<file path="config.mk">
export PLATFORM = asap7
export DESIGN_NAME = jtag_uart_responder
export DESIGN_NICKNAME = d
export VERILOG_FILES = /design/src/rtl/jtag_uart_responder.sv
export SDC_FILE = /design/constraint.sdc
export NUM_CORES = 1
export LEC_CHECK = 0
export ABC_AREA = 1
export BUFFER_PORTS_ARGS = -buffer_cell BUFx2_ASAP7_75t_R
export CAP_MARGIN = 25
export CORE_ASPECT_RATIO = 0.75
export CORE_MARGIN = 1
export CORE_UTILIZATION = 54
export CORNER = BC
export CTS_CLUSTER_SIZE = 40
export DETAILED_ROUTE_END_ITERATION = 10
export PLACE_DENSITY = 0.77
export SYNTH_ARGS = -nofsm -noshare
export SYNTH_HDL_FRONTEND = slang
export SYNTH_SLANG_ARGS = --single-unit
</file>
<file path="constraint.sdc">
# times in ps, capacitances in fF
create_clock -name clock_i -period 250 [get_ports clock_i]
set_input_delay 25 -clock clock_i [delete_from_list [all_inputs] [get_ports clock_i]]
set_output_delay 25 -clock clock_i [all_outputs]
set_load 3 [all_outputs]
</file>
<file path="src/rtl/jtag_uart_responder.sv">
// Avalon-MM stand-in for the JTAG UART data/control registers.
// The host side is a byte stream: host bytes fill the RX FIFO and master writes fill the TX FIFO.
module jtag_uart_responder #(
  parameter int unsigned FIFO_DEPTH = 16,
  parameter int unsigned BW_FIFO    = 4
) (
  input  logic        clock_i,
  input  logic        reset_i,
  input  logic        av_chipselect_i,
  input  logic        av_address_i,
  input  logic        av_read_n_i,
  input  logic        av_write_n_i,
  input  logic [31:0] av_writedata_i,
  output logic [31:0] av_readdata_o,
  output logic        av_waitrequest_o,
  output logic        av_irq_o,
  output logic        dataavailable_o,
  output logic        readyfordata_o,
  input  logic        host_tx_valid_i,
  input  logic [7:0]  host_tx_data_i,
  output logic        host_tx_ready_o,
  output logic        host_rx_valid_o,
  output logic [7:0]  host_rx_data_o,
  input  logic        host_rx_ready_i
);

  localparam logic [BW_FIFO:0] CntFull = (BW_FIFO+1)'(FIFO_DEPTH);

  logic [7:0]         rx_mem_q [FIFO_DEPTH];
  logic [7:0]         tx_mem_q [FIFO_DEPTH];
  logic [BW_FIFO-1:0] rx_wptr_q, rx_rptr_q, tx_wptr_q, tx_rptr_q;
  logic [BW_FIFO:0]   rx_cnt_q, rx_cnt_d, tx_cnt_q, tx_cnt_d;
  logic               wait_q, irq_q, re_q, we_q, ac_q;
  logic               rvalid_q, rvalid_d, ctrl_view_q, ctrl_view_d;
  logic [7:0]         byte_q, byte_d;
  logic [31:0]        rdata_q, rdata_d;

  logic rx_full, rx_empty, tx_full, tx_empty;
  logic rd_stb, wr_stb, rd_data, rd_ctrl, wr_data, wr_ctrl;
  logic rx_push, rx_pop, tx_push, tx_pop, ri, wi;
  logic [BW_FIFO:0] tx_free;

  always_comb begin
    rx_full  = (rx_cnt_q == CntFull);
    rx_empty = (rx_cnt_q == '0);
    tx_full  = (tx_cnt_q == CntFull);
    tx_empty = (tx_cnt_q == '0);

    rd_stb  = av_chipselect_i & ~wait_q & ~av_read_n_i;
    wr_stb  = av_chipselect_i & ~wait_q & ~av_write_n_i;
    rd_data = rd_stb & ~av_address_i;
    rd_ctrl = rd_stb & av_address_i;
    wr_data = wr_stb & ~av_address_i;
    wr_ctrl = wr_stb & av_address_i;

    // Flags come from registered counts only, so a full FIFO never accepts a push
    // even when a pop happens in the same cycle.
    rx_push = host_tx_valid_i & ~rx_full;
    rx_pop  = rd_data & ~rx_empty;
    tx_push = wr_data & ~tx_full;
    tx_pop  = host_rx_ready_i & ~tx_empty;

    rx_cnt_d = rx_cnt_q + (BW_FIFO+1)'(rx_push) - (BW_FIFO+1)'(rx_pop);
    tx_cnt_d = tx_cnt_q + (BW_FIFO+1)'(tx_push) - (BW_FIFO+1)'(tx_pop);

    ri      = re_q & ~rx_empty;
    wi      = we_q & tx_empty;
    tx_free = CntFull - tx_cnt_q;

    byte_d      = rx_pop ? rx_mem_q[rx_rptr_q] : byte_q;
    rvalid_d    = rd_data ? rx_pop : rvalid_q;
    ctrl_view_d = rd_ctrl | (ctrl_view_q & ~rd_data);

    // Control snapshot holds until the next data read; otherwise live fields track new state.
    if (rd_ctrl) begin
      rdata_d = {16'(tx_free), 5'b0, ac_q, wi, ri, 6'b0, we_q, re_q};
    end else if (ctrl_view_q && !rd_data) begin
      rdata_d = rdata_q;
    end else begin
      rdata_d = {16'(rx_cnt_d), rvalid_d, 1'b0, (tx_cnt_d != CntFull), 5'b0, byte_d};
    end
  end

  always_ff @(posedge clock_i) begin
    if (rx_push) rx_mem_q[rx_wptr_q] <= host_tx_data_i;
    if (tx_push) tx_mem_q[tx_wptr_q] <= av_writedata_i[7:0];
  end

  always_ff @(posedge clock_i) begin
    if (reset_i) begin
      rx_wptr_q   <= '0;
      rx_rptr_q   <= '0;
      tx_wptr_q   <= '0;
      tx_rptr_q   <= '0;
      rx_cnt_q    <= '0;
      tx_cnt_q    <= '0;
      wait_q      <= 1'b1;
      irq_q       <= 1'b0;
      re_q        <= 1'b0;
      we_q        <= 1'b0;
      ac_q        <= 1'b0;
      rvalid_q    <= 1'b0;
      ctrl_view_q <= 1'b0;
      byte_q      <= '0;
      rdata_q     <= '0;
    end else begin
      if (rx_push) rx_wptr_q <= rx_wptr_q + 1'b1;
      if (rx_pop)  rx_rptr_q <= rx_rptr_q + 1'b1;
      if (tx_push) tx_wptr_q <= tx_wptr_q + 1'b1;
      if (tx_pop)  tx_rptr_q <= tx_rptr_q + 1'b1;
      rx_cnt_q    <= rx_cnt_d;
      tx_cnt_q    <= tx_cnt_d;
      wait_q      <= 1'b0;
      irq_q       <= ri | wi;
      rvalid_q    <= rvalid_d;
      ctrl_view_q <= ctrl_view_d;
      byte_q      <= byte_d;
      rdata_q     <= rdata_d;
      if (wr_data && tx_full) ac_q <= 1'b1;
      if (wr_ctrl) begin
        re_q <= av_writedata_i[0];
        we_q <= av_writedata_i[1];
        if (av_writedata_i[10]) ac_q <= 1'b0;
      end
    end
  end

  assign av_readdata_o    = rdata_q;
  assign av_waitrequest_o = wait_q;
  assign av_irq_o         = irq_q;
  assign dataavailable_o  = ~rx_empty;
  assign readyfordata_o   = ~tx_full;
  assign host_tx_ready_o  = ~rx_full;
  assign host_rx_valid_o  = ~tx_empty;
  assign host_rx_data_o   = tx_mem_q[tx_rptr_q];

endmodule

</file>
### Yosys cells after proc, flatten, opt, wreduce, memory -nomap -nowiden

Memory sizes are Yosys's and may differ from the RTL's. A register that Yosys moved wholly into a read port is not among the register bits.
Index checks and enable logic that the tools add are counted.

* register bits: 59
* bits in writable memories: 256
* input port bits: 48
* output and inout bits: 46
* word-level logic and storage cells: 78
* memories: 2

* add/subtract/negate cells: 9
* equal/unequal tests: 4
* mux-type cells: 16
* bitwise operators: 25
* reductions and logical operators: 6

Memories
* rx_mem_q: depth 16, bits a word 8, read ports 1, clocked after memory_dff 1, write ports 1, line 29 `logic [7:0] rx_mem_q [FIFO_DEPTH];`
* tx_mem_q: depth 16, bits a word 8, read ports 1, clocked after memory_dff 1, write ports 1, line 30 `logic [7:0] tx_mem_q [FIFO_DEPTH];`

Operators by type and width (number)
* two-way mux 21 bit: 2
* adder 4 x 1 -> 4 bit, second input constant: 4
* two-way mux 4 bit: 4
* AND 1 bit: 14
* adder 5 x 1 -> 5 bit: 2
* equality test 5 bit, second input constant: 2
* zero test 5 bit: 2
* subtractor 5 x 1 -> 5 bit: 2
* two-way mux 1 bit: 9
* inverter 1 bit: 9
* two-way mux 8 bit: 1
* inequality test 5 bit, second input constant: 1
* subtractor 5 bit, first input constant: 1
* logical AND 1 bit: 2
* inequality test 2 bit, second input constant: 1
* bitwise OR 1 bit: 2
* OR reduction 2 bit: 1
* zero test 1 bit: 1

### Depth between registers and ports, before layout

Gate-level depths: netlist of run 1.

* word-level depth: 10
* gate-level depth with buffers: 14
* mapped depth without buffers: 14

### Worst setup path before layout of run 1

OpenSTA, ideal clock, no wires.

* path kind: register to register
* start point: register wait_q (netlist: av_waitrequest_o)
* end point: register rdata_q[20] (netlist: av_readdata_o[20])
* library setup time: 14.1 ps
* arrival: 274.4 ps
* slack: -38.5 ps
* cell stages (with the launch flop): 15
* period minus slack after synthesis: 288.5 ps
* path through: DFFHQNx1 -> NAND2x2 -> NOR2x2 -> NAND2x1 -> INVx1 -> NAND2x1 -> BUFx2 -> NOR2x1 -> FAx1 -> INVx1 -> AND3x1 -> AO21x1 -> XOR2x2 -> NAND2x1 -> OAI21x1

* word-level cells in the longest chain between the ends: 8

Ends and longest elaborated chain
* start, declared: line 33 `logic wait_q, irq_q, re_q, we_q, ac_q;`
* start signal, assigned: line 97 `wait_q <= 1'b1;`
* start signal, assigned: line 113 `wait_q <= 1'b0;`
* inverter 1 bit *: line 49 `rd_stb = av_chipselect_i & ~wait_q & ~av_read_n_i;`
* AND 1 bit * (2 in a row): line 49
* AND 1 bit: line 51 `rd_data = rd_stb & ~av_address_i;`
* AND 1 bit: line 59 `rx_pop = rd_data & ~rx_empty;`
* subtractor 5 x 1 -> 5 bit: line 63 `rx_cnt_d = rx_cnt_q + (BW_FIFO+1)'(rx_push) - (BW_FIFO+1)'(rx_pop);`
* two-way mux 21 bit: line 77 `end else if (ctrl_view_q && !rd_data) begin`
* two-way mux 21 bit: line 75 `if (rd_ctrl) begin`
* end signal, assigned: line 118 `rdata_q <= rdata_d;`
* end, declared: line 36 `logic [31:0] rdata_q, rdata_d;`

Mark *: on every way between the ends. The rest lies on a longest branch, timed or not. The select of a mux whose other input is x is not followed.
A chain may end at the register's enable or synchronous reset.

==> results of run 1 <==
==> layout make-up <==
class                   instances  area share, %
clock buffers                  26           2.74
clock inverters                 3          0.160
inverters                      76           1.47
multi-input cells            1151           47.9
flip-flops and latches        323           39.8
well taps                     128           1.58
tie cells                      14          0.259
repair buffers                158           6.06
==> stage by stage <==
stage	cell area (um^2)	instances	util [%]
floorplan	222	1683	-
global placement	225	1803	55.7
detailed placement	225	1803	55.7
CTS	235	1870	58.4
global route	237	1879	58.7
finish	237	1879	58.7
==> per-layer routing <==
metal | part of all wire, % | track usage [%] | routed length [um] | up-vias
M1 | - | - | - | 5670
M2 | 43 | 28.4 | 1890 | 8210
M3 | 43 | 18.5 | 1880 | 869
M4 | 12 | 2.35 | 517 | 66
M5 | 1.5 | 1.25 | 66 | 0
M6 | 0 | 0 | 0 | 0
M7 | 0 | 0 | 0 | -
==> registers in the layout, indices dropped and copies added (netlist names), 4 cells and up, named ones only <==
signal         count
rx_mem_q         128
tx_mem_q         128
av_readdata_o     18
byte_q             8
rx_cnt_q           5
tx_cnt_q           5
rx_rptr_q          4
rx_wptr_q          4
tx_rptr_q          4
tx_wptr_q          4
==> worst max-delay path by stage <==
stage / startpoint / end / slack (ps) / cells past startpoint
finish: flip-flop / host_rx_data_o[5] / -25 / 8
global route: flip-flop / host_rx_data_o[5] / -33 / 7
CTS: flip-flop / host_rx_data_o[5] / -27 / 7
detailed placement: av_waitrequest_o / av_readdata_o[20] / -12 / 14
global placement: av_waitrequest_o / av_readdata_o[20] / -11 / 14
floorplan: tx_cnt_q[1] / av_readdata_o[13] / -27 / 13
==> placed cells by master (no fill, tap or decap), types with 3 or more instances in the layout <==
master,Yosys,final
OR4x1,3,3
OAI21x1,47,47
AO21x1,269,269
NAND2x1,284,280
AOI21x1,43,43
BUFx4f,0,4
BUFx2,85,81
DFFHQNx2,0,4
BUFx3,17,62
INVx2,2,4
BUFx8,0,3
XOR2x2,8,8
AO32x1,8,8
AND3x1,28,28
OAI22x1,3,3
BUFx16f,0,14
NOR2x2,4,7
INVx1,73,69
OA21x2,268,268
DFFHQNx1,323,319
NOR2x1,63,60
AO21x2,4,4
AND3x4,8,8
NAND2x2,38,42
AND2x2,56,56
TIELOx1,1,14
BUFx12f,3,4
BUFx6f,14,13
AOI211x1,5,5
==> cells by family after synthesis <==
group | after synthesis
flops | 323
other cells | 1
fa+ha+maj | 2
xor+xnor | 8
simple gates | 492
compound gates | 649
buf+inv | 195
==> power by group through the flow <==
stage | clock network [mW] | logic, mW | registers (mW)
2_1_floorplan | 0 | 1.28 | 2.49
3_3_place_gp | 0 | 1.57 | 2.50
3_5_place_dp | 0 | 1.58 | 2.50
4_1_cts | 1.43 | 1.66 | 2.43
5_1_grt | 1.47 | 1.78 | 2.44
6_report | 1.42 | 1.72 | 2.43
==> worst max-delay path: stages (launching register included) <==
cell and delay (ps):
DFFHQNx2 53, INVx4 16, BUFx12f 17, AO21x1 17, AO21x1 16, AND2x2 15, AO21x1 16, OAI21x1 10
BUFx3 16
==> repair_timing <==
item,CTS,global route
setup endpoints to repair,12,13
hold endpoints to repair,268,4
setup buffers,7,4
pin swaps,13,14
hold buffers,26,2
cloned,5,3
resized for setup,31,18
==> impl_metrics.py, run 1 <==
metrics = {
    "outcome": {
        "status": "finished, violations left",
        "violations": "negative setup slack",
    },
    "synth": {
        "yosysWarningCount": 1,
        "synth_compound_area_share_pct": 29.1,
        "synth_commonest_cells": "DFFHQNx1 (323), NAND2x1 (284), AO21x1 (269), OA21x2 (268), BUFx2 (85)",
        "yosysSeqAreaShare_pct": 42.6,
        "syn_inst": 1670,
        "synth_area_leaders": "DFFHQNx1 (43%), OA21x2 (12%), NAND2x1 (11%)",
        "yosys.area_share.simple_pct": 21.2,
        "syn_area_um2": 221,
        "synth_xor_area_share_pct": 0.580,
        "syn_avg_cell_area_um2": 0.132,
        "yosysTopAreaCell": "DFFHQNx1",
        "yosysMostFrequentCell": "DFFHQNx1",
        "netlist.area_leader.share_pct": 42.6,
        "ys_ff_latch": 323,
        "synth_comb_area_leader": "compound AO/OA/AOI/OAI gates",
        "synthAdderAreaFrac_pct": 0.185,
        "synth_ff_type": "DFFHQNx1",
        "async_reset_ff_share_pct": 0,
        "yosysUniqueCellTypes": 36,
    },
    "finish": {
        "multi_input_area_um2": 113,
        "areaGrowthSynthToFinish_pct": 7.05,
        "n_antenna_cell": 0,
        "drive_above_1_share_pct": 34.1,
        "fin_nets": 1791,
        "n_fill_cell": 1974,
        "regArea_um2": 94.2,
    },
    "die": {
        "fp.coreArea_um2": 403,
        "ioPinCount": 94,
        "die_y_um": 19.5,
        "initial_core_util_pct": 54.8,
        "die_w_um": 25.4,
        "die-area_um2": 495,
        "rows": 64,
    },
    "power_and_ir_drop": {
        "power_switching_mw": 1.68,
        "sw_frac_of_total_pct": 30.2,
        "max-vdd-ir-drop_mv": 7.35,
        "p_clk_share_pct": 25.4,
        "p_per_area_nw_per_um2": 23500,
        "p_seq_share_pct": 43.7,
        "power_mw": 5.56,
        "intPower_mw": 3.88,
        "pwr-share-comb_pct": 30.9,
        "p_leak_nw": 165,
    },
    "detailed_routing": {
        "wl_per_cell_um": 2.31,
        "first_pass_iters": 4,
        "first_iter_violations": 324,
        "vias": 14800,
        "viasPerCell": 7.88,
        "ant_nets": 0,
        "drc_errors": 0,
        "wl_um": 4350,
    },
    "placement": {
        "place_congestion": 0.549,
        "dp_worst_setup_slack_ps": -12.2,
        "io_buffers": 56,
        "dp_hpwl_um": 2820,
    },
    "cts": {
        "cts-root-buf": "BUFx8",
        "cts_tree": "done",
        "cts.sinks": 323,
        "clock_path_buffers": 3,
        "htreeDepth": 1,
        "numCtsBuffers": 17,
        "cts.clk_slew.worst_paths_ps": 18,
        "clock_latency_ps": 69,
    },
    "sta": {
        "fin_ws_ps": -24.9,
        "layout_min_cycle_time_ps": 275,
        "hold_ws_ps": 2.65,
        "hold_viol": 0,
        "period_share_pct": 110,
        "tns_ps": -211,
        "slew_headroom_pct": 67.8,
        "fmax_mhz": 3640,
        "slew_violations": 0,
        "setup_violations": 13,
        "tightest_slew_ps": 103,
        "finalClockSkew_ps": 8.76,
        "rsz0062_at_grt": "yes",
    },
    "critical_path": {
        "path_max_fanout": 9,
        "rr_worst_depth": 14,
        "rr_endpoint": "av_readdata_o[20]",
        "startpoint_type": "flip-flop",
        "ff2ff_setup_slack_ps": -10,
        "cp.required_ps": 225,
        "end_kind": "output port",
        "cp.arrival_ps": 250,
        "worstSetupPathType": "reg -> out",
        "r2r_start": "av_waitrequest_o",
    },
    "min_path": {
        "hold_path.startpoint": "host_tx_data_i[1]",
        "hold_depth": 3,
        "hold_end": "rx_mem_q[11][1]",
        "hold_path_class": "in -> reg",
    },
    "global_route": {
        "overflow": 0,
        "grt_pass1_wl_um": 6780,
        "grt_max_degree": 65,
        "grt_pass1_vias": 13200,
        "groute.usage.overall_pct": 10.3,
    },
    "run": {
        "max_cap_viol_count": 0,
    },
}
(Power assumes the default switching activity.)
==> run 2: changes to the inputs <==
SKIP_CTS_REPAIR_TIMING = 1   (was not set)
==> run 2 against run 1 <==
The flow still finishes with violations (negative setup slack). Cell area fell by 0.42%. Core utilization is 0.25 points lower. Die area did not move. Register-to-register slack worse by 2 ps. Critical endpoint unchanged. Largest cell class unchanged.
==> impl_metrics.py, run 2 (synthesis results as in run 1) <==
metrics = {
    "outcome": {
        "status": "finished, violations left",
        "violations": "negative setup slack",
    },
    "sta": {
        "hold_viol": 0,
        "slew_headroom_pct": 67.6,
        "fin_ws_ps": -35.8,
        "tightest_slew_ps": 104,
        "layout_min_cycle_time_ps": 286,
        "tns_ps": -268,
        "finalClockSkew_ps": 8.93,
        "fmax_mhz": 3500,
        "slew_violations": 0,
        "hold_ws_ps": 1.71,
        "setup_violations": 12,
        "period_share_pct": 114,
        "rsz0062_at_grt": "yes",
    },
    "critical_path": {
        "worstSetupPathType": "reg -> out",
        "startpoint_type": "flip-flop",
        "cp.required_ps": 225,
        "cp.arrival_ps": 261,
        "path_max_fanout": 33,
        "end_kind": "output port",
        "ff2ff_setup_slack_ps": -12,
    },
    "power_and_ir_drop": {
        "power_switching_mw": 1.67,
        "intPower_mw": 3.86,
        "p_seq_share_pct": 44.0,
        "p_per_area_nw_per_um2": 23400,
        "max-vdd-ir-drop_mv": 7.36,
        "p_leak_nw": 164,
        "power_mw": 5.52,
        "p_clk_share_pct": 25.6,
        "pwr-share-comb_pct": 30.3,
        "sw_frac_of_total_pct": 30.2,
    },
    "placement": {
        "dp_hpwl_um": 2820,
        "place_inst": 1803,
        "place_congestion": 0.549,
        "dp_worst_setup_slack_ps": -12.2,
        "io_buffers": 56,
    },
    "die": {
        "die_w_um": 25.4,
        "die_y_um": 19.5,
        "initial_core_util_pct": 54.8,
        "ioPinCount": 94,
        "rows": 64,
        "fp.coreArea_um2": 403,
        "die-area_um2": 495,
    },
    "cts": {
        "clock_latency_ps": 69,
        "htreeDepth": 1,
        "cts-root-buf": "BUFx8",
        "cts_tree": "done",
        "clock_path_buffers": 3,
        "cts.sinks": 323,
        "cts.clk_slew.worst_paths_ps": 16,
        "numCtsBuffers": 17,
    },
    "detailed_routing": {
        "ant_nets": 0,
        "drc_errors": 0,
        "viasPerCell": 7.86,
        "first_pass_iters": 4,
        "wl_per_cell_um": 2.30,
        "m2Wirelength_um": 1860,
        "vias": 14700,
        "first_iter_violations": 320,
        "dr_wl_m4_um": 505,
        "wl_um": 4290,
        "route.m3.wl_um": 1860,
    },
    "global_route": {
        "grt_max_degree": 65,
        "grt_pass1_vias": 13000,
        "grt_pass1_wl_um": 6640,
        "groute.usage.overall_pct": 10.1,
        "overflow": 0,
    },
    "finish": {
        "fin_nets": 1781,
        "final_cell_mix": "DFFHQNx1 (319), NAND2x1 (280), AO21x1 (269), OA21x2 (268), BUFx2 (80)",
        "drive_above_1_share_pct": 33.7,
        "layout_commonest_cell": "DFFHQNx1",
        "n_fill_cell": 1979,
        "areaGrowthSynthToFinish_pct": 6.60,
        "layout.cells.non_filler": 1869,
        "n_antenna_cell": 0,
    },
    "run": {
        "max_cap_viol_count": 0,
    },
    "min_path": {
        "hold_path_class": "in -> reg",
    },
}
## run 2: worst max-delay path, stage by stage (launching register included)
cell,delay [ps]
DFFHQNx2,52
INVx3,13
BUFx12f,17
AO21x1,22
AO21x1,16
AND2x2,15
AO21x1,16
OAI21x1,9
BUFx3,16
## run 2: area by class of cell
type | count | area, um^2 | share of cell area, %
multi-input cells | 1151 | 113 | 48.1
flip-flops and latches | 323 | 94.2 | 40.0
repair buffers | 148 | 13.4 | 5.67
clock buffers | 26 | 6.49 | 2.75
well taps | 128 | 3.73 | 1.58
inverters | 76 | 3.47 | 1.47
tie cells | 14 | 0.612 | 0.260
clock inverters | 3 | 0.379 | 0.161
## run 2: power groups by stage
stage                     Clock, mW  Sequential, mW  Combinational (mW)
after global routing           1.47            2.44                1.74
after global placement            0            2.50                1.57
after floorplan                   0            2.49                1.28
after detailed placement          0            2.50                1.58
final                          1.42            2.43                1.68
after CTS                      1.43            2.43                1.58
## run 2: final timing paths
check,start,endpoint,cells after the start
setup / recovery,flip-flop,host_rx_data_o[5],8
hold / removal,av_writedata_i[2],tx_mem_q[7][2],3
setup reg to reg,av_waitrequest_o,av_readdata_o[20],14
hold reg to reg,byte_q[4],av_readdata_o[4],3
## run 2: layer usage
layer  vias up  GRT usage [%]  share of wire, %
M1        5650              -                 -
M6           0              0                 0
M2        8123           27.7                43
M3         855           17.9                43
M4          64           2.38                12
M5           0           1.26               1.5
M7           -              0                 0
## run 2: stage by stage
step / utilization (%) / instance area, um^2
floorplan: - / 222
global placement: 55.7 / 225
detailed placement: 55.7 / 225
CTS: 57.4 / 231
global route: 58.5 / 236
finish: 58.5 / 236
==> run 3: changes to the inputs <==
CORE_UTILIZATION = 50   (was 54)
PLACE_DENSITY = 0.72   (was 0.77)
==> run 3 against run 2 <==
The run still ends with negative setup slack unresolved. Count of clock-buffer cells in the layout down 2. Via count up 0.67%. Clock skew down 1.4 ps. Critical path type unchanged. Largest power group unchanged.
==> impl_metrics.py, run 3 (synthesis results as in run 1) <==
metrics = {
    "critical_path": {
        "startpoint_type": "flip-flop",
        "path_max_fanout": 13,
        "worstPathCellList": "INVx4 > BUFx6f > AO21x1 > AO21x1 > AND2x2 > AO21x1 > OAI22x1 > BUFx2",
        "cp.arrival_ps": 260,
        "cp.required_ps": 225,
        "cp_slowest_stage_delay_ps": 56,
        "end_kind": "output port",
        "cp_top_family": "compound AO/OA/AOI/OAI gates",
        "cp_num_buf_inv": 3,
        "timing.critical_path.mode_cell": "AO21x1",
        "worstSetupPathType": "reg -> out",
        "crit_slowest_cell": "DFFHQNx2",
    },
    "sta": {
        "hold_viol": 0,
        "setup_violations": 13,
        "slew_violations": 0,
        "fmax_mhz": 3510,
        "period_share_pct": 114,
        "slew_headroom_pct": 62.2,
        "rsz0062_at_grt": "yes",
        "tns_ps": -288,
        "tightest_slew_ps": 121,
        "layout_min_cycle_time_ps": 285,
        "fin_ws_ps": -34.9,
        "finalClockSkew_ps": 7.52,
    },
    "run": {
        "max_cap_viol_count": 0,
    },
    "power_and_ir_drop": {
        "p_clk_share_pct": 24.3,
        "p_per_area_nw_per_um2": 23400,
        "power_switching_mw": 1.68,
        "max-vdd-ir-drop_mv": 7.29,
        "p_seq_share_pct": 43.9,
        "power_mw": 5.53,
        "sw_frac_of_total_pct": 30.4,
        "p_leak_nw": 165,
        "pwr-share-comb_pct": 31.7,
        "intPower_mw": 3.85,
    },
    "finish": {
        "final_cell_mix": "DFFHQNx1 (319), NAND2x1 (280), AO21x1 (268), OA21x2 (268), BUFx2 (83)",
        "layout_commonest_cell": "DFFHQNx1",
        "areaGrowthSynthToFinish_pct": 7.06,
        "n_antenna_cell": 0,
        "drive_above_1_share_pct": 33.9,
        "fin_nets": 1789,
    },
    "die": {
        "die_w_um": 26.3,
        "die_y_um": 20.2,
        "fp.coreArea_um2": 439,
        "initial_core_util_pct": 50.4,
        "ioPinCount": 94,
        "rows": 67,
        "die-area_um2": 531,
    },
    "min_path": {
        "hold_path_class": "in -> reg",
    },
    "cts": {
        "numCtsBuffers": 17,
        "cts.clk_slew.worst_paths_ps": 21,
        "clock_path_buffers": 3,
        "cts_tree": "done",
        "cts.sinks": 323,
        "htreeDepth": 1,
        "cts-root-buf": "BUFx8",
        "clock_latency_ps": 68,
    },
    "detailed_routing": {
        "viasPerCell": 7.86,
        "first_iter_violations": 274,
        "ant_nets": 0,
        "wl_um": 4460,
        "wl_per_cell_um": 2.37,
        "vias": 14800,
        "first_pass_iters": 4,
        "drc_errors": 0,
    },
    "placement": {
        "io_buffers": 56,
        "dp_hpwl_um": 2910,
        "place_congestion": 0.561,
    },
    "global_route": {
        "grt_max_degree": 65,
        "overflow": 0,
        "groute.usage.overall_pct": 9.62,
        "grt_pass1_wl_um": 6710,
        "grt_pass1_vias": 12700,
    },
    "outcome": {
        "violations": "negative setup slack",
        "status": "finished, violations left",
    },
}
[run 3: power groups by stage]
stage / combinational, mW / clock [mW] / sequential, mW
after global routing: 1.82 / 1.41 / 2.44
final: 1.76 / 1.35 / 2.43
after global placement: 1.61 / 0 / 2.50
after floorplan: 1.28 / 0 / 2.49
after CTS: 1.62 / 1.36 / 2.43
after detailed placement: 1.62 / 0 / 2.50
[run 3: through the flow]
| stage | area, um^2 | cells | hold slack (ps) | setup WS (ps) | utilization, % |
|---|---|---|---|---|---|
| 3_3_place_gp | 225 | 1812 | 42.1 | -10.7 | 51.4 |
| 6_report | 237 | 1882 | 1.54 | -34.9 | 54.0 |
| 5_1_grt | 237 | 1882 | 0.0105 | -43.5 | 54.0 |
| 4_1_cts | 232 | 1840 | -20.7 | -48.3 | 52.8 |
| 2_1_floorplan | 222 | 1683 | 15.8 | -27.4 | - |
| 3_5_place_dp | 225 | 1812 | 42.4 | -13.5 | 51.4 |
[run 3: area by class of cell]
type,instances,area (um^2)
clock inverter,4,0.437
multi-input combinational,1151,113
timing repair buffer,156,14.8
fill,2090,202
sequential,323,94.2
clock buffer,24,5.89
inverter,76,3.48
tie,14,0.612
tap,134,3.91
[run 3: final timing paths]
check               startpoint                end  slack, ps  cells after the start
max                  flip-flop  host_rx_data_o[7]        -35                      8
min          av_writedata_i[5]     tx_mem_q[0][5]          2                      3
max reg2reg   av_waitrequest_o  av_readdata_o[20]        -12                     14
min reg2reg       rx_rptr_q[3]          flip-flop         42                      2
[run 3: routing by layer]
layer  up-vias  track usage (%)  wire length, um  share of wire (%)
M1        5666                -                -                  -
M2        8191             27.3             1990                 45
M3         868             16.7             1860                 42
M4          65             1.89              537                 12
M5           0             1.27               74                1.7
M6           0                0                0                  0
M7           -                0                0                  0
[run 3: worst register-to-register path, delay by kind of cell, from the launching register on]
kind	cells	stage delay, ps
AO/OA/AOI/OAI	2	27
adder cells (fa/ha/maj)	1	22
AND/OR/NAND/NOR	7	91
buffers and inverters	2	22
flip-flops	1	44
XOR/XNOR	2	45
